The PDK used here is IHP SG13G2 with a modified .lib file: the timing, capacitance and power values were changed, while the .lef, .gds and wire RC files are unchanged. All results below are for the modified .lib, and differ from what the original PDK gives.

## src/rtl/dma_pkg.sv

```systemverilog
// ============================================================================
// Module   : dma_pkg
// Brief    : Shared types and constants for the stream DMA writer.
// Revision : 1.0
// ============================================================================
`default_nettype none

package dma_pkg;

    localparam int BCNT_W = 7;

    typedef enum logic [2:0] {
        ST_IDLE      = 3'd0,
        ST_ARM       = 3'd1,
        ST_WAIT_DATA = 3'd2,
        ST_BURST     = 3'd3,
        ST_CHECK     = 3'd4
    } state_t;

    function automatic bit max_burst_ok(input int mb);
        return (mb >= 1) && (mb <= 64) && ((mb & (mb - 1)) == 0);
    endfunction

endpackage

`default_nettype wire

```

## src/rtl/stream_dma_writer_if.sv

```systemverilog
// ============================================================================
// Module   : stream_dma_writer_if
// Brief    : FIFO read port and Avalon-MM burst write port of the DMA writer.
// Revision : 1.0
// ============================================================================
`default_nettype none

interface stream_dma_writer_if #(
    parameter int DATA_W = 128,
    parameter int ADDR_W = 28,
    parameter int CNT_W  = 11
);
    logic [DATA_W-1:0]          FIFO_DATA;
    logic                       FIFO_EMPTY;
    logic [CNT_W-1:0]           FIFO_RD_CNT;
    logic                       FIFO_RD_EN;
    logic [ADDR_W-1:0]          SDRAM_ADDRESS;
    logic [dma_pkg::BCNT_W-1:0] SDRAM_BURSTCOUNT;
    logic [DATA_W-1:0]          SDRAM_WRITEDATA;
    logic                       SDRAM_WRITE;
    logic                       SDRAM_WAITREQUEST;

    modport master (
        input  FIFO_DATA, FIFO_EMPTY, FIFO_RD_CNT, SDRAM_WAITREQUEST,
        output FIFO_RD_EN, SDRAM_ADDRESS, SDRAM_BURSTCOUNT, SDRAM_WRITEDATA, SDRAM_WRITE
    );

    modport slave (
        output FIFO_DATA, FIFO_EMPTY, FIFO_RD_CNT, SDRAM_WAITREQUEST,
        input  FIFO_RD_EN, SDRAM_ADDRESS, SDRAM_BURSTCOUNT, SDRAM_WRITEDATA, SDRAM_WRITE
    );
endinterface

`default_nettype wire

```

## src/rtl/dma_burst_sizer.sv

```systemverilog
// ============================================================================
// Module   : dma_burst_sizer
// Brief    : Burst length (clipped at the ring end) and post-burst offset.
// Revision : 1.0
// ============================================================================
`default_nettype none

module dma_burst_sizer
    import dma_pkg::*;
#(
    parameter int ADDR_W    = 28,
    parameter int MAX_BURST = 8
) (
    input  wire logic [ADDR_W-1:0] offset_i,
    input  wire logic [ADDR_W-1:0] size_i,
    output logic      [BCNT_W-1:0] len_o,
    output logic      [ADDR_W-1:0] next_off_o
);
    localparam logic [ADDR_W-1:0] c_max = ADDR_W'(MAX_BURST);

    logic [ADDR_W-1:0] w_rem;

    always_comb begin
        w_rem = size_i - offset_i;
        if (w_rem < c_max) begin
            len_o = w_rem[BCNT_W-1:0];
        end else begin
            len_o = BCNT_W'(MAX_BURST);
        end
        next_off_o = offset_i + ADDR_W'(len_o);
    end
endmodule

`default_nettype wire

```

## src/rtl/stream_dma_writer.sv

```systemverilog
// ============================================================================
// Module   : stream_dma_writer
// Brief    : Drains a show-ahead FIFO into an SDRAM ring with Avalon bursts.
//            Optional macro DMA_WR_STATS_EN adds the STALL_CNT output.
// Revision : 1.0
// ============================================================================
`default_nettype none

module stream_dma_writer
    import dma_pkg::*;
#(
    parameter int DATA_W    = 128,
    parameter int ADDR_W    = 28,
    parameter int MAX_BURST = 8,
    parameter int CNT_W     = 11,
    parameter int DONE_W    = 16
) (
    input  wire logic              CLK,
    input  wire logic              RST_N,
    input  wire logic [ADDR_W-1:0] START_ADR,
    input  wire logic [ADDR_W-1:0] BUF_SIZE,
    input  wire logic              START,
    input  wire logic              STOP,
    input  wire logic              CONTINUOUS,
    output logic                   BUSY,
    output logic      [DONE_W-1:0] DONE_CNT,
    output logic                   CFG_ERR,
`ifdef DMA_WR_STATS_EN
    output logic      [31:0]       STALL_CNT,
`endif
    stream_dma_writer_if.master    bus
);
    localparam int c_cmp_w = (CNT_W > BCNT_W) ? CNT_W : BCNT_W;

    if (!max_burst_ok(MAX_BURST)) begin : g_bad_max_burst
        $error("MAX_BURST must be a power of two in 1..64");
    end

    state_t              state_q, state_d;
    logic [ADDR_W-1:0]   base_q, base_d, size_q, size_d, offset_q, offset_d;
    logic [ADDR_W-1:0]   addr_q, addr_d;
    logic [BCNT_W-1:0]   bcnt_q, bcnt_d, beat_q, beat_d;
    logic [DONE_W-1:0]   done_q, done_d;
    logic                cont_q, cont_d, stop_pend_q, stop_pend_d, cfg_err_q, cfg_err_d;

    logic [BCNT_W-1:0]   w_len;
    logic [ADDR_W-1:0]   w_next_off;
    logic                w_write, w_accept, w_last, w_start_acc, w_data_ok;

    dma_burst_sizer #(
        .ADDR_W    (ADDR_W),
        .MAX_BURST (MAX_BURST)
    ) u_sizer (
        .offset_i   (offset_q),
        .size_i     (size_q),
        .len_o      (w_len),
        .next_off_o (w_next_off)
    );

    assign w_write   = (state_q == ST_BURST);
    assign w_accept  = w_write & ~bus.SDRAM_WAITREQUEST;
    assign w_last    = w_accept && ((beat_q + 7'd1) == bcnt_q);
    assign w_data_ok = ~bus.FIFO_EMPTY && (c_cmp_w'(bus.FIFO_RD_CNT) >= c_cmp_w'(w_len));

    always_comb begin
        state_d     = state_q;
        base_d      = base_q;
        size_d      = size_q;
        cont_d      = cont_q;
        offset_d    = offset_q;
        addr_d      = addr_q;
        bcnt_d      = bcnt_q;
        beat_d      = beat_q;
        done_d      = done_q;
        cfg_err_d   = cfg_err_q;
        stop_pend_d = stop_pend_q | (STOP && (state_q != ST_IDLE));
        w_start_acc = 1'b0;

        case (state_q)
            ST_IDLE: begin
                if (START) begin
                    if (BUF_SIZE == '0) begin
                        cfg_err_d = 1'b1;
                    end else begin
                        w_start_acc = 1'b1;
                        base_d      = START_ADR;
                        size_d      = BUF_SIZE;
                        cont_d      = CONTINUOUS;
                        offset_d    = '0;
                        state_d     = ST_ARM;
                    end
                end
            end
            ST_ARM: state_d = ST_WAIT_DATA;
            ST_WAIT_DATA: begin
                if (stop_pend_q) begin
                    state_d = ST_IDLE;
                end else if (w_data_ok) begin
                    addr_d  = base_q + offset_q;
                    bcnt_d  = w_len;
                    beat_d  = '0;
                    state_d = ST_BURST;
                end
            end
            ST_BURST: begin
                if (w_accept) begin
                    beat_d = beat_q + 7'd1;
                    if (w_last) begin
                        offset_d = w_next_off;
                        state_d  = ST_CHECK;
                    end
                end
            end
            ST_CHECK: begin
                if (offset_q == size_q) begin
                    done_d   = done_q + 1'b1;
                    offset_d = '0;
                end
                if (stop_pend_q) begin
                    state_d = ST_IDLE;
                end else if ((offset_q != size_q) || cont_q) begin
                    state_d = ST_WAIT_DATA;
                end else begin
                    state_d = ST_IDLE;
                end
            end
            default: state_d = ST_IDLE;
        endcase

        // A stop that lands on the way back to IDLE must not leak into the next run.
        if (state_d == ST_IDLE) begin
            stop_pend_d = 1'b0;
        end
    end

    always_ff @(posedge CLK or negedge RST_N) begin
        if (!RST_N) begin
            state_q     <= ST_IDLE;
            base_q      <= '0;
            size_q      <= '0;
            cont_q      <= 1'b0;
            offset_q    <= '0;
            addr_q      <= '0;
            bcnt_q      <= '0;
            beat_q      <= '0;
            done_q      <= '0;
            cfg_err_q   <= 1'b0;
            stop_pend_q <= 1'b0;
        end else begin
            state_q     <= state_d;
            base_q      <= base_d;
            size_q      <= size_d;
            cont_q      <= cont_d;
            offset_q    <= offset_d;
            addr_q      <= addr_d;
            bcnt_q      <= bcnt_d;
            beat_q      <= beat_d;
            done_q      <= done_d;
            cfg_err_q   <= cfg_err_d;
            stop_pend_q <= stop_pend_d;
        end
    end

`ifdef DMA_WR_STATS_EN
    logic [31:0] stall_q;

    always_ff @(posedge CLK or negedge RST_N) begin
        if (!RST_N) begin
            stall_q <= '0;
        end else if (w_start_acc) begin
            stall_q <= '0;
        end else if (w_write && bus.SDRAM_WAITREQUEST && (stall_q != '1)) begin
            stall_q <= stall_q + 32'd1;
        end
    end

    assign STALL_CNT = stall_q;
`endif

    assign BUSY                 = (state_q != ST_IDLE);
    assign DONE_CNT             = done_q;
    assign CFG_ERR              = cfg_err_q;
    assign bus.SDRAM_WRITE      = w_write;
    assign bus.FIFO_RD_EN       = w_accept;
    assign bus.SDRAM_WRITEDATA  = bus.FIFO_DATA;
    assign bus.SDRAM_ADDRESS    = addr_q;
    assign bus.SDRAM_BURSTCOUNT = bcnt_q;
endmodule

`default_nettype wire

```

## src/flat_wrapper.sv

```systemverilog
// flat-port wrapper written by rule: the top's interface ports become plain ports
module stream_dma_writer_flat import dma_pkg::*;
#(
    parameter int DATA_W    = 128,
    parameter int ADDR_W    = 28,
    parameter int MAX_BURST = 8,
    parameter int CNT_W     = 11,
    parameter int DONE_W    = 16
)
  (CLK, RST_N, START_ADR, BUF_SIZE, START, STOP, CONTINUOUS, BUSY, DONE_CNT, CFG_ERR, bus_FIFO_DATA, bus_FIFO_EMPTY, bus_FIFO_RD_CNT, bus_SDRAM_WAITREQUEST, bus_FIFO_RD_EN, bus_SDRAM_ADDRESS, bus_SDRAM_BURSTCOUNT, bus_SDRAM_WRITEDATA, bus_SDRAM_WRITE);
  stream_dma_writer_if #(.DATA_W(DATA_W), .ADDR_W(ADDR_W), .CNT_W(CNT_W)) bus_i ();
  input  wire logic CLK;
  input  wire logic RST_N;
  input  wire logic [ADDR_W-1:0] START_ADR;
  input  wire logic [ADDR_W-1:0] BUF_SIZE;
  input  wire logic START;
  input  wire logic STOP;
  input  wire logic CONTINUOUS;
  output logic BUSY;
  output logic      [DONE_W-1:0] DONE_CNT;
  output logic CFG_ERR;
  input wire logic [$bits(bus_i.FIFO_DATA)-1:0] bus_FIFO_DATA;
  input wire logic [$bits(bus_i.FIFO_EMPTY)-1:0] bus_FIFO_EMPTY;
  input wire logic [$bits(bus_i.FIFO_RD_CNT)-1:0] bus_FIFO_RD_CNT;
  input wire logic [$bits(bus_i.SDRAM_WAITREQUEST)-1:0] bus_SDRAM_WAITREQUEST;
  output wire logic [$bits(bus_i.FIFO_RD_EN)-1:0] bus_FIFO_RD_EN;
  output wire logic [$bits(bus_i.SDRAM_ADDRESS)-1:0] bus_SDRAM_ADDRESS;
  output wire logic [$bits(bus_i.SDRAM_BURSTCOUNT)-1:0] bus_SDRAM_BURSTCOUNT;
  output wire logic [$bits(bus_i.SDRAM_WRITEDATA)-1:0] bus_SDRAM_WRITEDATA;
  output wire logic [$bits(bus_i.SDRAM_WRITE)-1:0] bus_SDRAM_WRITE;
  assign bus_i.FIFO_DATA = bus_FIFO_DATA;
  assign bus_i.FIFO_EMPTY = bus_FIFO_EMPTY;
  assign bus_i.FIFO_RD_CNT = bus_FIFO_RD_CNT;
  assign bus_i.SDRAM_WAITREQUEST = bus_SDRAM_WAITREQUEST;
  assign bus_FIFO_RD_EN = bus_i.FIFO_RD_EN;
  assign bus_SDRAM_ADDRESS = bus_i.SDRAM_ADDRESS;
  assign bus_SDRAM_BURSTCOUNT = bus_i.SDRAM_BURSTCOUNT;
  assign bus_SDRAM_WRITEDATA = bus_i.SDRAM_WRITEDATA;
  assign bus_SDRAM_WRITE = bus_i.SDRAM_WRITE;
  stream_dma_writer #(.DATA_W(DATA_W), .ADDR_W(ADDR_W), .MAX_BURST(MAX_BURST), .CNT_W(CNT_W), .DONE_W(DONE_W)) u_core (.CLK(CLK), .RST_N(RST_N), .START_ADR(START_ADR), .BUF_SIZE(BUF_SIZE), .START(START), .STOP(STOP), .CONTINUOUS(CONTINUOUS), .BUSY(BUSY), .DONE_CNT(DONE_CNT), .CFG_ERR(CFG_ERR), .bus(bus_i));
endmodule
```

## config.mk

```make
export PLATFORM = ihp-sg13g2
export DESIGN_NAME = stream_dma_writer_flat
export DESIGN_NICKNAME = d
export VERILOG_FILES = /design/src/rtl/dma_pkg.sv /design/src/rtl/stream_dma_writer_if.sv /design/src/rtl/dma_burst_sizer.sv /design/src/rtl/stream_dma_writer.sv /design/src/flat_wrapper.sv
export SDC_FILE = /design/constraint.sdc
export NUM_CORES = 1
export LEC_CHECK = 0
export ABC_AREA = 0
export BUFFER_PORTS_ARGS = -buffer_cell sg13g2_buf_2
export CAP_MARGIN = 10
export CORE_MARGIN = 25
export CORE_UTILIZATION = 53
export DETAILED_ROUTE_END_ITERATION = 8
export LIB_FILES = /design/modified/sg13g2_stdcell_typ_1p20V_25C.lib
export PLACE_DENSITY = 0.95
export SLEW_MARGIN = 15
export SYNTH_ARGS = -nofsm -noshare
export SYNTH_HDL_FRONTEND = slang
export SYNTH_SLANG_ARGS = --single-unit
```

## constraint.sdc

```tcl
create_clock -name CLK -period 2.31 [get_ports CLK]
set_input_delay 0.462 -clock CLK [delete_from_list [all_inputs] [get_ports CLK]]
set_output_delay 0.462 -clock CLK [all_outputs]
set_load 0.02 [all_outputs]
```

## ihp-sg13g2_excerpts/config.mk

```make
# Some lines of ihp-sg13g2/config.mk
# A value set with ?= is a default, which the design's own settings replace.
export DONT_USE_CELLS += \
sg13g2_lgcp_1 \
sg13g2_sighold \
sg13g2_slgcp_1 \
sg13g2_dfrbp_2
export IO_PLACER_V ?= Metal2
export IO_PLACER_H ?= Metal3
export CORE_MARGIN ?= 17.5
export PLACE_DENSITY ?= 0.65
export MIN_ROUTING_LAYER    ?= Metal2
export MAX_ROUTING_LAYER    ?= Metal5
```

## ihp-sg13g2_excerpts/tech.lef

```lef
# Some lines of ihp-sg13g2/lef/sg13g2_tech.lef
LAYER Metal1
  TYPE ROUTING ;
  DIRECTION HORIZONTAL ;
  PITCH 0.42 ;
  WIDTH 0.16 ;
END Metal1
LAYER Metal2
  TYPE ROUTING ;
  DIRECTION VERTICAL ;
  PITCH 0.48 ;
  WIDTH 0.20 ;
END Metal2
LAYER Metal3
  TYPE ROUTING ;
  DIRECTION HORIZONTAL ;
  PITCH 0.42 ;
  WIDTH 0.20 ;
END Metal3
LAYER Metal4
  TYPE ROUTING ;
  DIRECTION VERTICAL ;
  PITCH 0.48 ;
  WIDTH 0.20 ;
END Metal4
LAYER Metal5
  TYPE ROUTING ;
  DIRECTION HORIZONTAL ;
  PITCH 0.42 ;
  WIDTH 0.20 ;
END Metal5
# Some lines of ihp-sg13g2/lef/sg13g2_stdcell.lef
SITE CoreSite
  CLASS CORE ;
  SIZE 0.48 BY 3.78 ;
END CoreSite
```

## ihp-sg13g2_excerpts/setRC.tcl

```tcl
# Some lines of ihp-sg13g2/setRC.tcl
# Resistance in kohm and capacitance in pF, per um of wire. Final timing uses extracted values instead.
set_layer_rc -layer Metal2 -resistance 2.53519E-03 -capacitance 1.69121E-04
set_layer_rc -layer Metal3 -resistance 1.54329E-03 -capacitance 1.82832E-04
set_layer_rc -layer Metal4 -resistance 6.31424E-04 -capacitance 1.66454E-04
set_layer_rc -layer Metal5 -resistance 6.84051E-04 -capacitance 8.57431E-05
set_wire_rc -signal -resistance 2.07259E-03 -capacitance 1.73072E-04
set_wire_rc -clock -resistance 2.48603E-03 -capacitance 1.44812E-04
```

## ihp-sg13g2_excerpts/modified/cells.lib

```liberty
/* Modified .lib (not the original IHP SG13G2 values) */
/* Excerpt of the modified library that the flow read. Cells: for some kinds of gate, the type with
   the most total area after synthesis of the first run. Some cells of the worst setup path after
   layout of the first run are included. Delay tables are given for some arcs of that path, cut to
   the rows and columns near its slews and loads. Where several tables fit an arc's edges, the
   slowest sets its delay; tables that set no delay on this path are left out. Further tables are
   examples, with their first few index points only. Other cells, attributes and tables are omitted.
   */
/* /design/modified/sg13g2_stdcell_typ_1p20V_25C.lib (modified) */
library (sg13g2_stdcell_typ_1p20V_25C) {
  delay_model : table_lookup;
  capacitive_load_unit (1,pf);
  leakage_power_unit : "1pW";
  time_unit : "1ns";
  voltage_unit : "1V";
  nom_voltage : 1.2;
  power_lut_template (POWER_7x7ds1) {
    variable_1 : input_transition_time;
    variable_2 : total_output_net_capacitance;
  }
  lu_table_template (TIMING_DELAY_7x7ds1) {
    variable_1 : input_net_transition;
    variable_2 : total_output_net_capacitance;
  }
  power_lut_template (passive_POWER_7x1ds1) {
    variable_1 : input_transition_time;
  }
  cell (sg13g2_a21o_1) {
    area : 12.7008;
    pin (X) {
      direction : "output";
      function : "((A1*A2)+B1)";
      timing () {
        related_pin : "A1";
        timing_sense : positive_unate;
        timing_type : combinational;
        when : "!B1";
        cell_fall (TIMING_DELAY_7x7ds1) {
          index_1 ("0.0186, 0.0966, 0.174");
          index_2 ("0.001, 0.0234");
          values ( \
            "0.0892704, 0.151", \
            "0.118257, 0.180643", \
            "0.137743, 0.201839" \
          );
        }
      }
    }
    pin (A1) {
      direction : "input";
      capacitance : 0.00296216;
    }
    pin (A2) {
      direction : "input";
      capacitance : 0.00306;
    }
    pin (B1) {
      direction : "input";
      capacitance : 0.00286848;
    }
  }
  cell (sg13g2_a21oi_1) {
    area : 9.072;
    cell_leakage_power : 75.5548;
    pin (Y) {
      direction : "output";
      function : "!((A1*A2)+B1)";
    }
    pin (A1) {
      direction : "input";
      capacitance : 0.00328517;
    }
    pin (A2) {
      direction : "input";
      capacitance : 0.00332394;
    }
    pin (B1) {
      direction : "input";
      capacitance : 0.00313734;
    }
  }
  cell (sg13g2_and2_1) {
    area : 9.072;
    cell_leakage_power : 85.3182;
    pin (X) {
      direction : "output";
      function : "(A*B)";
    }
    pin (A) {
      direction : "input";
      capacitance : 0.00279682;
    }
    pin (B) {
      direction : "input";
      capacitance : 0.00278973;
    }
  }
  cell (sg13g2_and4_2) {
    area : 16.3296;
    pin (X) {
      direction : "output";
      function : "(A*B*C*D)";
      timing () {
        related_pin : "A";
        timing_sense : positive_unate;
        timing_type : combinational;
        cell_rise (TIMING_DELAY_7x7ds1) {
          index_1 ("0.0186, 0.0966");
          index_2 ("0.001, 0.0468");
          values ( \
            "0.128043, 0.217599", \
            "0.156803, 0.246556" \
          );
        }
      }
    }
    pin (A) {
      direction : "input";
      capacitance : 0.00261104;
    }
    pin (B) {
      direction : "input";
      capacitance : 0.00274184;
    }
    pin (C) {
      direction : "input";
      capacitance : 0.00273943;
    }
    pin (D) {
      direction : "input";
      capacitance : 0.00274681;
    }
  }
  cell (sg13g2_buf_1) {
    area : 7.2576;
    cell_leakage_power : 97.079;
    pin (X) {
      direction : "output";
      function : "A";
      internal_power () {
        related_pin : "A";
        rise_power (POWER_7x7ds1) {
          index_1 ("0.0186, 0.0966");
          index_2 ("0.001, 0.0234, 0.039");
          values ( \
            "0.00702874, 0.00753304, 0.00752008", \
            "0.00669495, 0.00710831, 0.00720277" \
          );
        }
      }
    }
    pin (A) {
      direction : "input";
      capacitance : 0.00269343;
    }
  }
  cell (sg13g2_buf_4) {
    area : 14.5152;
    pin (X) {
      direction : "output";
      function : "A";
      timing () {
        related_pin : "A";
        timing_sense : positive_unate;
        timing_type : combinational;
        cell_rise (TIMING_DELAY_7x7ds1) {
          index_1 ("0.0186, 0.0966");
          index_2 ("0.001, 0.0936");
          values ( \
            "0.0432262, 0.0893479", \
            "0.0686628, 0.115506" \
          );
        }
      }
    }
    pin (A) {
      direction : "input";
      capacitance : 0.00440556;
    }
  }
  cell (sg13g2_dfrbpq_1) {
    area : 48.9888;
    cell_leakage_power : 316.52;
    pin (Q) {
      direction : "output";
      function : "IQ";
      timing () {
        related_pin : "CLK";
        timing_sense : non_unate;
        timing_type : rising_edge;
        cell_rise (TIMING_DELAY_7x7ds1) {
          index_1 ("0.0186, 0.0966, 0.174");
          index_2 ("0.001, 0.0234, 0.039");
          values ( \
            "0.103166, 0.146227, 0.174816", \
            "0.127963, 0.171403, 0.200068", \
            "0.144904, 0.188265, 0.216923" \
          );
        }
      }
    }
    pin (CLK) {
      direction : "input";
      capacitance : 0.00240962;
      internal_power () {
        rise_power (passive_POWER_7x1ds1) {
          index_1 ("0.0186, 0.0966");
          values ( \
            "0.0194424, 0.0187625" \
          );
        }
      }
    }
    pin (D) {
      direction : "input";
      capacitance : 0.00123507;
    }
    pin (RESET_B) {
      direction : "input";
      capacitance : 0.00442539;
    }
    ff (IQ,IQN) {
      clear : "RESET_B'";
      clocked_on : "CLK";
      next_state : "D";
    }
  }
  cell (sg13g2_inv_1) {
    area : 5.4432;
    cell_leakage_power : 46.6224;
    pin (Y) {
      direction : "output";
      function : "!(A)";
      timing () {
        related_pin : "A";
        timing_sense : negative_unate;
        timing_type : combinational;
        cell_rise (TIMING_DELAY_7x7ds1) {
          index_1 ("0.0186, 0.0966, 0.174");
          index_2 ("0.001, 0.0234");
          values ( \
            "0.0187139, 0.0772562", \
            "0.0362484, 0.115915", \
            "0.045008, 0.146537" \
          );
        }
      }
    }
    pin (A) {
      direction : "input";
      capacitance : 0.00263805;
    }
  }
  cell (sg13g2_mux2_1) {
    area : 18.144;
    cell_leakage_power : 216.778;
    pin (X) {
      direction : "output";
      function : "(!S*A0)+(S*A1)";
      timing () {
        related_pin : "S";
        timing_sense : negative_unate;
        timing_type : combinational;
        when : "(A0 * !A1)";
        cell_fall (TIMING_DELAY_7x7ds1) {
          index_1 ("0.0186, 0.0966, 0.174");
          index_2 ("0.001, 0.0234");
          values ( \
            "0.0845503, 0.124857", \
            "0.104915, 0.145178", \
            "0.117892, 0.158083" \
          );
        }
      }
      internal_power () {
        related_pin : "S";
        rise_power (POWER_7x7ds1) {
          index_1 ("0.0186, 0.0966, 0.174");
          index_2 ("0.001, 0.0234");
          values ( \
            "0.0168828, 0.0175907", \
            "0.0167129, 0.0173849", \
            "0.0166549, 0.0171952" \
          );
        }
      }
    }
    pin (A0) {
      direction : "input";
      capacitance : 0.00269713;
    }
    pin (A1) {
      direction : "input";
      capacitance : 0.00279807;
    }
    pin (S) {
      direction : "input";
      capacitance : 0.0048988;
    }
  }
  cell (sg13g2_nand2_1) {
    area : 7.2576;
    cell_leakage_power : 61.7467;
    pin (Y) {
      direction : "output";
      function : "!(A*B)";
      timing () {
        related_pin : "A";
        timing_sense : negative_unate;
        timing_type : combinational;
        cell_rise (TIMING_DELAY_7x7ds1) {
          index_1 ("0.0186, 0.0966");
          index_2 ("0.001, 0.0234, 0.039");
          values ( \
            "0.0154482, 0.059065, 0.0884653", \
            "0.0297198, 0.0880688, 0.118518" \
          );
        }
      }
    }
    pin (A) {
      direction : "input";
      capacitance : 0.0034054;
    }
    pin (B) {
      direction : "input";
      capacitance : 0.00351418;
    }
  }
  cell (sg13g2_nor2_1) {
    area : 7.2576;
    cell_leakage_power : 60.5342;
    pin (Y) {
      direction : "output";
      function : "!(A+B)";
    }
    pin (A) {
      direction : "input";
      capacitance : 0.00310149;
    }
    pin (B) {
      direction : "input";
      capacitance : 0.00297744;
    }
  }
  cell (sg13g2_nor4_2) {
    area : 21.7728;
    pin (Y) {
      direction : "output";
      function : "!(A+B+C+D)";
      timing () {
        related_pin : "A";
        timing_sense : negative_unate;
        timing_type : combinational;
        cell_rise (TIMING_DELAY_7x7ds1) {
          index_1 ("0.0186, 0.0966");
          index_2 ("0.001, 0.0468, 0.078");
          values ( \
            "0.100084, 0.347503, 0.513445", \
            "0.122994, 0.370908, 0.537446" \
          );
        }
      }
    }
    pin (A) {
      direction : "input";
      capacitance : 0.00587406;
    }
    pin (B) {
      direction : "input";
      capacitance : 0.0058315;
    }
    pin (C) {
      direction : "input";
      capacitance : 0.0057855;
    }
    pin (D) {
      direction : "input";
      capacitance : 0.00564465;
    }
  }
  cell (sg13g2_o21ai_1) {
    area : 9.072;
    cell_leakage_power : 131.706;
    pin (Y) {
      direction : "output";
      function : "!((A1+A2)*B1)";
      timing () {
        related_pin : "A2";
        timing_sense : negative_unate;
        timing_type : combinational;
        cell_fall (TIMING_DELAY_7x7ds1) {
          index_1 ("0.0186, 0.0966, 0.174");
          index_2 ("0.001, 0.0234");
          values ( \
            "0.0255596, 0.0868874", \
            "0.0406676, 0.109682", \
            "0.0489263, 0.128474" \
          );
        }
      }
    }
    pin (A1) {
      direction : "input";
      capacitance : 0.00323669;
    }
    pin (A2) {
      direction : "input";
      capacitance : 0.00320698;
    }
    pin (B1) {
      direction : "input";
      capacitance : 0.00308124;
    }
  }
  cell (sg13g2_or3_1) {
    area : 12.7008;
    cell_leakage_power : 135.335;
    pin (X) {
      direction : "output";
      function : "(A+B+C)";
    }
    pin (A) {
      direction : "input";
      capacitance : 0.00272394;
    }
    pin (B) {
      direction : "input";
      capacitance : 0.00265401;
    }
    pin (C) {
      direction : "input";
      capacitance : 0.00252323;
    }
  }
  cell (sg13g2_or3_2) {
    area : 14.5152;
    pin (X) {
      direction : "output";
      function : "(A+B+C)";
      timing () {
        related_pin : "A";
        timing_sense : positive_unate;
        timing_type : combinational;
        cell_fall (TIMING_DELAY_7x7ds1) {
          index_1 ("0.0186, 0.0966, 0.174");
          index_2 ("0.001, 0.0468");
          values ( \
            "0.172121, 0.26556", \
            "0.200214, 0.294262", \
            "0.221149, 0.315541" \
          );
        }
      }
    }
    pin (A) {
      direction : "input";
      capacitance : 0.00271497;
    }
    pin (B) {
      direction : "input";
      capacitance : 0.00264762;
    }
    pin (C) {
      direction : "input";
      capacitance : 0.00251655;
    }
  }
  cell (sg13g2_tielo) {
    area : 7.2576;
    cell_leakage_power : 56.1126;
    pin (L_LO) {
      direction : "output";
      function : "0";
    }
  }
  cell (sg13g2_xnor2_1) {
    area : 14.5152;
    cell_leakage_power : 173.343;
    pin (Y) {
      direction : "output";
      function : "!(A^B)";
    }
    pin (A) {
      direction : "input";
      capacitance : 0.00652128;
    }
    pin (B) {
      direction : "input";
      capacitance : 0.00590244;
    }
  }
  cell (sg13g2_xor2_1) {
    area : 14.5152;
    pin (X) {
      direction : "output";
      function : "(A^B)";
      timing () {
        related_pin : "A";
        timing_sense : non_unate;
        timing_type : combinational;
        cell_fall (TIMING_DELAY_7x7ds1) {
          index_1 ("0.0186, 0.0966");
          index_2 ("0.001, 0.0234");
          values ( \
            "0.0269935, 0.0847625", \
            "0.0447157, 0.10758" \
          );
        }
      }
    }
    pin (A) {
      direction : "input";
      capacitance : 0.00666451;
    }
    pin (B) {
      direction : "input";
      capacitance : 0.00595731;
    }
  }
}
```

The following results are with the modified .lib, not the original.
# Cells and area after synthesis of the first run, for the excerpt's cell types
[synth_cell_usage]
columns = ["lib_cell", "n", "total_area_um2"]
rows = [
  ["dfrbpq_1", 145, 7103.4],
  ["mux2_1", 99, 1796.3],
  ["buf_1", 171, 1241.0],
  ["xnor2_1", 71, 1030.6],
  ["o21ai_1", 96, 870.9],
  ["xor2_1", 40, 580.6],
  ["nor2_1", 74, 537.1],
  ["nand2_1", 68, 493.5],
  ["a21oi_1", 48, 435.5],
  ["inv_1", 63, 342.9],
  ["a21o_1", 20, 254.0],
  ["buf_4", 16, 232.2],
  ["and2_1", 20, 181.4],
  ["or3_1", 13, 165.1],
  ["or3_2", 9, 130.6],
  ["nor4_2", 2, 43.5],
  ["and4_2", 1, 16.3],
  ["tielo", 1, 7.3],
  ["other types (25)", 311, 3508.7],
  ["total", 1268, 18971.0],
]

# Slew, load and delay along the final worst setup path of the first run
# With extracted wires. A load is pins plus wire; the timer also models wire resistance, so a delay can differ from the table's value at that load.
[layout_launch]
path_type = "register to register"
launch_clk_at_ns = 0.2256
[layout_path_arcs]
columns = ["lib_cell", "arc", "edge_in_out", "wire_delay_in_ns", "in_slew_ns", "load_pF", "cell_delay_ns", "t_out_ns"]
rows = [
  ["dfrbpq_1", "CLK->Q", "rise->rise", 0.0000, 0.0151, 0.0268, 0.1509, 0.3765],
  ["xor2_1", "A->X", "rise->fall", 0.0007, 0.0756, 0.0151, 0.0787, 0.4559],
  ["or3_2", "A->X", "fall->fall", 0.0002, 0.0649, 0.0145, 0.2164, 0.6724],
  ["nor3_2", "B->Y", "fall->rise", 0.0003, 0.0587, 0.0194, 0.1441, 0.8169],
  ["o21ai_1", "A2->Y", "rise->fall", 0.0003, 0.1432, 0.0191, 0.1064, 0.9236],
  ["buf_1", "A->X", "fall->fall", 0.0002, 0.0878, 0.0084, 0.0612, 0.9850],
  ["buf_1", "A->X", "fall->fall", 0.0001, 0.0222, 0.0138, 0.0523, 1.0374],
  ["a21o_1", "A1->X", "fall->fall", 0.0001, 0.0313, 0.0088, 0.1153, 1.1529],
  ["a221oi_1", "A1->Y", "fall->rise", 0.0001, 0.0421, 0.0080, 0.1724, 1.3253],
  ["buf_2", "A->X", "rise->rise", 0.0001, 0.1584, 0.0188, 0.0858, 1.4112],
  ["o21ai_1", "A2->Y", "rise->fall", 0.0003, 0.0320, 0.0086, 0.0494, 1.4610],
  ["a21oi_2", "A2->Y", "fall->rise", 0.0001, 0.0520, 0.0064, 0.0768, 1.5379],
  ["mux2_1", "S->X", "rise->fall", 0.0001, 0.0550, 0.0157, 0.1203, 1.6582],
  ["nor4_2", "A->Y", "fall->rise", 0.0003, 0.0440, 0.0050, 0.1291, 1.7876],
  ["and4_2", "A->X", "rise->rise", 0.0001, 0.0955, 0.0184, 0.1903, 1.9779],
  ["a21oi_2", "A1->Y", "rise->fall", 0.0002, 0.0630, 0.0076, 0.0651, 2.0432],
  ["nor2_2", "B->Y", "fall->rise", 0.0001, 0.0605, 0.0152, 0.0809, 2.1242],
  ["buf_2", "A->X", "rise->rise", 0.0001, 0.0749, 0.0552, 0.1002, 2.2245],
  ["buf_4", "A->X", "rise->rise", 0.0021, 0.0726, 0.0639, 0.0910, 2.3176],
  ["mux2_1", "S->X", "rise->fall", 0.0027, 0.0488, 0.0023, 0.0948, 2.4151],
]
[layout_path_end]
arrival_time_ns = 2.4151
required_time_ns = 2.4592
path_slack_ns = 0.0441

The following results are with the modified .lib, not the original.
==> results of run 1 <==
sequential cells by signal, indices dropped and copies added, names as in the netlist:
| name | flops |
|---|---|
| u_core.CFG_ERR | 1 |
| u_core.DONE_CNT | 16 |
| u_core.base_q | 28 |
| u_core.beat_q | 7 |
| u_core.bus.SDRAM_ADDRESS | 28 |
| u_core.bus.SDRAM_BURSTCOUNT | 4 |
| u_core.cont_q | 1 |
| u_core.offset_q | 28 |
| u_core.size_q | 28 |
| u_core.state_q | 3 |
| u_core.stop_pend_q | 1 |
kinds of logic (layout without fill, tap and decap cells):
logic type             after synthesis  count (layout)  share of synthesized area
AND/OR/NAND/NOR                    423             423                     0.2082
multiplexers                       100             100                    0.09574
buffers and inverters              272             380                     0.1160
XOR/XNOR                           111             111                    0.08493
other                                1               3                  0.0003826
AO/OA/AOI/OAI                      216             216                     0.1203
flip-flops                         145             145                     0.3744
cell usage after synthesis, types with 3 or more instances:
cell	count	share of area
a21o_1	20	0.013
a21oi_1	48	0.023
a21oi_2	20	0.015
a221oi_1	23	0.018
a22oi_1	9	0.0051
and2_1	20	0.0096
and3_1	7	0.0047
and4_1	5	0.0038
buf_1	171	0.065
buf_2	10	0.0048
buf_4	16	0.012
buf_8	8	0.0099
dfrbpq_1	145	0.37
inv_1	63	0.018
mux2_1	99	0.095
nand2_1	68	0.026
nand2b_1	33	0.016
nand3_1	37	0.018
nand3b_1	8	0.0054
nand4_1	15	0.0086
nor2_1	74	0.028
nor2_2	3	0.0017
nor2b_1	27	0.013
nor2b_2	3	0.0020
nor3_1	41	0.020
nor3_2	3	0.0026
nor4_1	29	0.017
o21ai_1	96	0.046
or2_1	17	0.0081
or3_1	13	0.0087
or3_2	9	0.0069
or4_1	4	0.0031
xnor2_1	71	0.054
xor2_1	40	0.031
path summary, 6_finish.rpt:
path | startpoint | endpoint | depth (start not counted)
worst max-delay path | u_core.offset_q[3] | u_core.bus.SDRAM_ADDRESS[19] | 19
worst min-delay path | u_core.DONE_CNT[15] | u_core.DONE_CNT[15] | 1
worst max register to register | u_core.offset_q[3] | u_core.bus.SDRAM_ADDRESS[19] | 19
worst min register to register | u_core.DONE_CNT[15] | u_core.DONE_CNT[15] | 1
max in group asynchronous | RST_N | u_core.base_q[4] | 6
min in group asynchronous | RST_N | u_core.size_q[21] | 1
metal layers:
layer / vias up / routed length (um)
Metal1: 4525 / -
Metal2: 4319 / 20980
Metal3: 497 / 17290
Metal4: 10 / 3208
Metal5: - / 58
power by group through the flow:
stage	logic [uW]	registers (uW)	clock network, uW
2_1_floorplan	3620	8460	0
3_3_place_gp	4210	8550	0
3_5_place_dp	4330	8580	0
4_1_cts	4370	8570	3500
5_1_grt	4830	8650	3630
6_report	4520	8570	3480
cell type report:
| cell class | count | area, um^2 | area share |
|---|---|---|---|
| flip-flops and latches | 145 | 7103 | 0.3395 |
| repair buffers | 251 | 2128 | 0.1017 |
| inverters | 65 | 357.4 | 0.01708 |
| tie cells | 3 | 21.77 | 0.001040 |
| clock buffers | 49 | 1504 | 0.07188 |
| clock inverters | 15 | 81.65 | 0.003902 |
| multi-input cells | 850 | 9729 | 0.4649 |
through the flow:
stage	power [uW]	worst slack (ns)	area, um^2
after floorplan	12070	0.3366	18990
after global placement	12760	0.1073	19080
after detailed placement	12910	-0.04945	19080
after CTS	16440	0.01422	20670
after global routing	17110	-0.08520	20930
final	16570	0.04406	20930
what timing repair did:
| action | in CTS | in global routing |
|---|---|---|
| endpoints found under the setup margin | 16 | 68 |
| setup buffers | 1 | 19 |
| gates resized for setup | 0 | 13 |
| pin swaps | 1 | 12 |
| endpoints found under the hold margin | 0 | 0 |
==> results.yml, run 1 <==
sta:
  tns_ns: 0
  tightest_slew_ns: 0.4325
  slew-limit-headroom: 0.8275
  min_period_over_period: 0.9809
  finalHoldViolations: 0
  fin_crit_ns: 2.266
  whs_ns: 0.1710
  slew_violations: 0
  setup_viol: 0
  drv_fanout: 1
  fmax_ghz: 0.4413
  grt_setup_unrepaired: "yes"
  fin_skew_ns: 0.004836
power_and_ir_drop:
  combinationalPowerShare: 0.273
  leakage_uw: 0.9534
  power.share.switching: 0.2106
  powerDensity_nw_per_um2: 791.7
  p_seq_frac: 0.517
  cellInternalPower_uw: 13080
  power.switching_uw: 3488
  clkPwrFrac: 0.210
  peakVddDrop_mv: 9.679
die:
  die_area_um2: 57210
  taps: 0
  rows: 49
  start_util: 0.5430
  die_x_um: 239.2
  num_io_pins: 385
  coreArea_um2: 34940
  dieHeight_um: 239.2
grt:
  grt_overflow: 0
  grtUsagemetal3: 0.1377
  track_usage: 0.09266
  grt.busiest_layer: "Metal2"
  grt_pass1_wl_um: 62560
  metal4_usage: 0.01052
  use_metal2: 0.2337
  grt_max_degree: 17
  grt_pass1_vias: 9065
  antenna_found_initial: 0
cells_and_area:
  antenna_cells: 0
  layout_common_cells: "145 x dfrbpq_1, 140 x buf_2, 105 x buf_1"
  final_common_cell: "dfrbpq_1"
  drive_gt1_frac: 0.1829
  final_cells: 1378
  fill_cells: 1719
  utilization: 0.5989
  syn2layout_area_growth_pct: 10.30
  final_nets: 1567
run:
  drv_cap: 0
detailed_routing:
  first_pass_iters: 5
  routedWlPerCell_um: 30.14
  drtAntennaViolNets: 0
  via_per_inst: 6.786
  vias: 9351
  drc_errors: 0
  dr.first_iter.drc_count: 616
  finalWirelength_um: 41540
setup_path:
  start_kind: "register"
  crit_buf_inv: 5
  worstPathArrival_ns: 2.42
  crit_path_max_incr_delay_ns: 0.22
  cp_cell_sequence: "xor2_1, or3_2, nor3_2, o21ai_1, buf_1, buf_1, a21o_1, a221oi_1, buf_2, o21ai_1, a21oi_2, mux2_1, nor4_2, and4_2, a21oi_2, nor2_2, buf_2, buf_4, mux2_1"
  slowest_stage: "or3_2"
  rrSetupSlack_ns: 0.04
  worst_ep_required_time_ns: 2.46
  worst-path-max-fanout: 8
  worstSetupPathType: "reg2reg"
  critPathTopFamily: "simple AND/OR/NAND/NOR gates"
  end_kind: "register"
synth:
  yosys_warnings: 1
  synth.avg_cell_area_um2: 14.96
  yosysSeqAreaShare: 0.3744
  ys_seq_elements: 145
  syn-cell-area_um2: 18970
  synth-main-ff-cell: "dfrbpq_1"
  syn-instance-count: 1268
  synth.distinct_cells: 43
clock_network:
  clkTransAtPathRegs_ns: 0.02
  cts_max_path_buffers: 3
  hold_buffers: 0
  cts_tree: "done"
  clock_sinks: 145
  h-tree-depth: 5
  numCtsBuffers: 49
  cts-root-buf: "buf_8"
  clock_latency_ns: 0.23
place:
  io_buffers: 125
  dp_cells: 1294
  hpwl_um: 32450
  gp_congestion: 0.5356
outcome:
  outcome: "finished, violations left"
  violations: "fanout limit"
hold_path:
  min-delay-path-class: "reg2reg"
(Power assumes the default switching activity.)
==> run 2: changes to the inputs <==
- PLACE_DENSITY: 0.95 -> 0.89
- RECOVER_POWER: not set -> 100
The following results are with the modified .lib, not the original.
==> run 2 against run 1 <==
Hold slack better by 0.0034 ns. Clock power barely moved. Cell count down 0.44%. Count of clock-buffer cells in the layout is the same. Register-to-register slack improved by 0.05 ns. Critical path depth down 2. Via count is 2.8% lower. The run still ends with fanout limit unresolved. Routed wire length decreased by 3.1%. Sequential power barely moved. Maximum frequency up 2.3%. First-iteration DRC count rose by 2.3%. Critical path type unchanged. Clock skew grew 0.0092 ns.
==> results.yml, run 2 (synthesis results as in run 1) <==
cells_and_area:
  layout_common_cells: "160 x buf_1, 144 x dfrbpq_1, 99 x mux2_1"
  drive_gt1_frac: 0.1407
  seq_area_um2: 7105
  final_cells: 1372
  final_common_cell: "buf_1"
  fill_cells: 1790
  multi_input_area_um2: 9745
  syn2layout_area_growth_pct: 9.526
  stdcell_area_um2: 20780
  antenna_cells: 0
  utilization: 0.5947
  final_nets: 1561
clock_network:
  cts_tree: "done"
  numCtsBuffers: 49
  cts_max_path_buffers: 3
  cts-root-buf: "buf_8"
  clock_sinks: 145
  clkTransAtPathRegs_ns: 0.02
  clock_latency_ns: 0.24
  h-tree-depth: 5
place:
  dp_cells: 1292
  post-place-ws_ns: -0.04570
  place_area_um2: 19060
  hpwl_um: 32080
  gp_congestion: 0.5555
  io_buffers: 125
sta:
  setup_slack_ns: 0.09531
  fin_skew_ns: 0.01408
  min_period_over_period: 0.9587
  setup_viol: 0
  tightest_slew_ns: 0.2911
  fin_crit_ns: 2.215
  slew-limit-headroom: 0.8839
  drv_fanout: 1
  finalHoldViolations: 0
  slew_violations: 0
  fmax_ghz: 0.4515
die:
  num_io_pins: 385
  taps: 0
  die_area_um2: 57210
  start_util: 0.5430
  die_x_um: 239.2
  rows: 49
  dieHeight_um: 239.2
  coreArea_um2: 34940
grt:
  grt_pass1_vias: 8694
  track_usage: 0.09078
  antenna_found_initial: 0
  grt_overflow: 0
  grt_max_degree: 17
  grt_pass1_wl_um: 60670
setup_path:
  worst_ep_required_time_ns: 2.46
  worstSetupPathType: "reg2reg"
  start_kind: "register"
  r2r_cells: 17
  crit_start: "u_core.size_q[3]"
  rrSetupSlack_ns: 0.1
  worstPathArrival_ns: 2.37
  cp-endpoint: "u_core.offset_q[26]"
  worst-path-max-fanout: 8
  end_kind: "register"
  r2r-end: "u_core.offset_q[26]"
  r2r_start: "u_core.size_q[3]"
detailed_routing:
  routedWlPerCell_um: 29.34
  vias: 9085
  drc_errors: 0
  wl_metal4_um: 2526
  dr.first_iter.drc_count: 630
  finalWirelength_um: 40250
  via_per_inst: 6.622
  metal2Wirelength_um: 20640
  drtAntennaViolNets: 0
  first_pass_iters: 4
  dr_wl_metal3_um: 17070
power_and_ir_drop:
  leakage_uw: 0.9450
  powerDensity_nw_per_um2: 790.7
  total_power_uw: 16430
  peakVddDrop_mv: 12.67
hold_path:
  hold_path_depth: 1
  min_from: "u_core.DONE_CNT[15]"
  min-delay-path-class: "reg2reg"
run:
  drv_cap: 0
outcome:
  violations: "fanout limit"
  outcome: "finished, violations left"
run 2: stage by stage:
stage / hold slack (ns) / setup TNS [ns]
after floorplan: 0.1786 / 0
after global placement: 0.1703 / 0
after detailed placement: 0.1745 / -0.04850
after CTS: 0.1772 / 0
after global routing: 0.1822 / -0.2909
final: 0.1744 / 0
run 2: cell type report:
type | instances | area share
multi-input cells | 850 | 0.4690
clock buffers | 49 | 0.07239
clock inverters | 15 | 0.003929
tie cells | 3 | 0.001048
flip-flops and latches | 145 | 0.3419
inverters | 65 | 0.01720
repair buffers | 245 | 0.09448
run 2: how the worst min path moves through the flow:
stage,end,slack (ns)
5_1_grt,u_core.DONE_CNT[15],0.18
2_1_floorplan,u_core.beat_q[4],0.18
3_3_place_gp,u_core.DONE_CNT[15],0.17
6_report,u_core.DONE_CNT[15],0.17
4_1_cts,u_core.DONE_CNT[15],0.18
3_5_place_dp,u_core.DONE_CNT[15],0.17
run 2: where the power goes:
| part | internal, uW | switching (uW) |
|---|---|---|
| Combinational | 2460 | 1900 |
| Clock | 2540 | 949 |
| Sequential | 7970 | 609 |
run 2: critical path, stage by stage (launching register included):
cell	delay [ns]
dfrbpq_2	0.15
xor2_1	0.07
or3_2	0.21
nor3_2	0.12
o21ai_1	0.10
a21oi_2	0.10
a221oi_1	0.10
buf_1	0.08
o21ai_1	0.06
buf_1	0.10
nand3_1	0.10
a21oi_1	0.13
nor3_1	0.06
o21ai_1	0.23
o21ai_1	0.12
buf_1	0.09
or4_2	0.22
a21oi_2	0.07
run 2: what timing repair did:
item,in CTS,in global routing
setup buffers,4,12
endpoints found under the setup margin,2,60
resized for setup,1,12
pin swaps,2,11
hold buffers,0,0
run 2: metal layers:
metal   vias to the layer above  part of all wire  global-route usage
Metal4                        4             0.063            0.008493
Metal1                     4509                 -                   -
Metal2                     4169              0.51              0.2244
Metal3                      403              0.42              0.1399
Metal5                        -           0.00042                   0
==> run 3: changes to the inputs <==
- CORE_UTILIZATION: 53 -> 54
- SYNTH_HIERARCHICAL: not set -> 1
The following results are with the modified .lib, not the original.
==> run 3 against run 2 <==
The run ends with fanout limit, setup timing unresolved. Sequential share of layout area down 4.8 points. Area after synthesis up 7.7%. Maximum frequency down 22%. Hold slack better by 0.0075 ns. Setup slack worse by 0.64 ns. Clock skew up 0.0029 ns. Via count up 42%. Clock power up 2%. Final area up 19%. Count of clock-buffer cells in the layout unchanged. Synthesized cell count up 14%. Critical path type unchanged. Largest cell class unchanged. Largest power group unchanged. Highest routed layer unchanged.
==> results.yml, run 3 <==
outcome:
  outcome: "finished, violations left"
  violations: "fanout limit, setup timing"
synth:
  synth_top_cell_area_share: 0.3550
  synth.area.top_cells: "dfrbpq_1 36%, mux2_1 7.0%, buf_1 6.5%"
  synth_compound_area_frac: 0.1225
  synth.avg_cell_area_um2: 14.08
  yosys_warnings: 5
  muxShareOfSynthArea: 0.07116
  yosysSeqAreaShare: 0.3550
  syn-cell-area_um2: 20420
  ys_seq_elements: 148
  synth-simple-area-share: 0.2377
  yosysTopAreaCell: "dfrbpq_1"
  synth_comb_area_leader: "simple AND/OR/NAND/NOR gates"
  synth-xor-area-share: 0.1059
  synth.distinct_cells: 40
  synth-main-ff-cell: "dfrbpq_1"
  yosysMostFrequentCell: "buf_1"
  synth_commonest_cells: "184 x buf_1, 148 x dfrbpq_1, 116 x o21ai_1, 109 x nand2_1, 86 x inv_1"
  syn-instance-count: 1451
cells_and_area:
  drive_gt1_frac: 0.1319
  multi_input_area_um2: 11160
  syn2layout_area_growth_pct: 20.89
  fill_cells: 1664
  final_nets: 2004
  stdcell_area_um2: 24690
  final_common_cell: "buf_1"
  antenna_cells: 0
  layout_common_cells: "385 x buf_1, 140 x dfrbpq_1, 116 x o21ai_1"
  seq_area_um2: 7265
grt:
  grt_pass1_wl_um: 88420
  antenna_found_initial: 0
  grt_overflow: 0
  grt_max_degree: 17
  grt_pass1_vias: 11920
  track_usage: 0.1298
detailed_routing:
  dr.first_iter.drc_count: 1600
  routedWlPerCell_um: 33.18
  drc_errors: 0
  finalWirelength_um: 60130
  vias: 12890
  first_pass_iters: 6
  drtAntennaViolNets: 0
  via_per_inst: 7.111
sta:
  slew_violations: 0
  fin_crit_ns: 2.855
  fmax_ghz: 0.3503
  slew-limit-headroom: 0.8397
  finalHoldViolations: 0
  grt_setup_unrepaired: "yes"
  min_period_over_period: 1.236
  whs_ns: 0.1819
  fin_skew_ns: 0.01699
  setup_slack_ns: -0.5446
  setup_viol: 46
  tightest_slew_ns: 0.4019
  drv_fanout: 1
setup_path:
  r2r_cells: 28
  worst-path-max-fanout: 5
  r2r_start: "u_core/offset_q[2]"
  crit_start: "u_core/offset_q[2]"
  worstSetupPathType: "reg2reg"
  crit_path_max_incr_delay_ns: 0.19
  end_kind: "register"
  worstPathArrival_ns: 3.00
  worst_ep_required_time_ns: 2.45
  start_kind: "register"
  slowest_stage: "and4_1"
die:
  die_x_um: 244.5
  taps: 0
  start_util: 0.5463
  coreArea_um2: 37380
  num_io_pins: 385
  die_area_um2: 59770
  dieHeight_um: 244.5
  rows: 51
hold_path:
  hold_path_depth: 1
  min-delay-path-class: "reg2reg"
  min_from: "u_core/DONE_CNT[13]"
clock_network:
  clkTransAtPathRegs_ns: 0.02
  numCtsBuffers: 49
  cts_max_path_buffers: 3
  clock_latency_ns: 0.24
  clock_sinks: 148
  cts_tree: "done"
  cts-root-buf: "buf_8"
  h-tree-depth: 5
place:
  place_area_um2: 22550
  gp_congestion: 0.5491
  hpwl_um: 41430
  io_buffers: 128
power_and_ir_drop:
  powerDensity_nw_per_um2: 775.3
  leakage_uw: 0.9119
  peakVddDrop_mv: 14.28
run:
  drv_cap: 0
run 3: cell count changes after synthesis, moves of 14 or more:
cell	change
a21oi_2	-19
xor2_1	+34
nand2_1	+41
inv_1	+23
a21oi_1	+14
mux2_1	-20
nand3_1	+32
o21ai_1	+20
run 3: cells by family after synthesis:
group                     after synthesis
AOI/OAI and AO/OA                     246
other                                   1
and+or+nand+nor                       532
DFF                                   148
buffers and inverters                 295
muxes                                  80
xor gates and xnor gates              149
run 3: layout make-up:
type | instances | share of cell area
repair buffers | 507 | 0.1703
flip-flops and latches | 148 | 0.2943
multi-input cells | 1007 | 0.4520
inverters | 86 | 0.01903
clock inverters | 12 | 0.002646
clock buffers | 49 | 0.06092
tie cells | 3 | 0.0008819
run 3: critical path, delay by kind of cell, from the launching register on:
kind	cells	cell delay [ns]
flip-flops	1	0.14
AO/OA/AOI/OAI	11	1.31
AND/OR/NAND/NOR	10	0.81
buffers and inverters	6	0.39
multiplexers	1	0.10
run 3: power by group:
group / switching (uW) / internal [uW]
sequential: 735 / 8220
clock: 1040 / 2540
combinational: 3190 / 3420
total: 4960 / 14200
run 3: repair_timing:
| item | CTS | global route |
|---|---|---|
| pin swaps | 25 | 7 |
| setup endpoints to repair | 44 | 44 |
| setup buffers | 33 | 13 |
| gates resized for setup | 58 | 25 |
| hold buffers | 0 | 0 |
run 3: worst paths after layout:
path | slack, ns | endpoint
max | -0.54 | u_core/bus.SDRAM_ADDRESS[22]
min | 0.18 | u_core/DONE_CNT[13]
max reg2reg | -0.54 | u_core/bus.SDRAM_ADDRESS[22]
min reg2reg | 0.18 | u_core/DONE_CNT[13]
max in group asynchronous | 1.38 | u_core/size_q[27]
min in group asynchronous | 0.40 | u_core/beat_q[2]
run 3: through the flow:
stage               setup WS, ns  setup TNS [ns]  power, uW    util  std cells
global placement         -0.2944          -10.01      14650  0.6032       1721
global route             -0.6671          -26.01      19700  0.6604       1812
finish                   -0.5446          -20.49      19140  0.6604       1812
CTS                      -0.3991          -14.44      18800  0.6589       1808
detailed placement       -0.5171          -19.52      14880  0.6032       1721
floorplan                -0.1462          -3.009      12900       -       1453
run 3: per-layer routing:
layer,up-vias,track usage,wire [um]
Metal5,-,0,263
Metal4,52,0.03922,9560
Metal3,1222,0.1818,23560
Metal2,5949,0.3172,26740
Metal1,5662,-,-
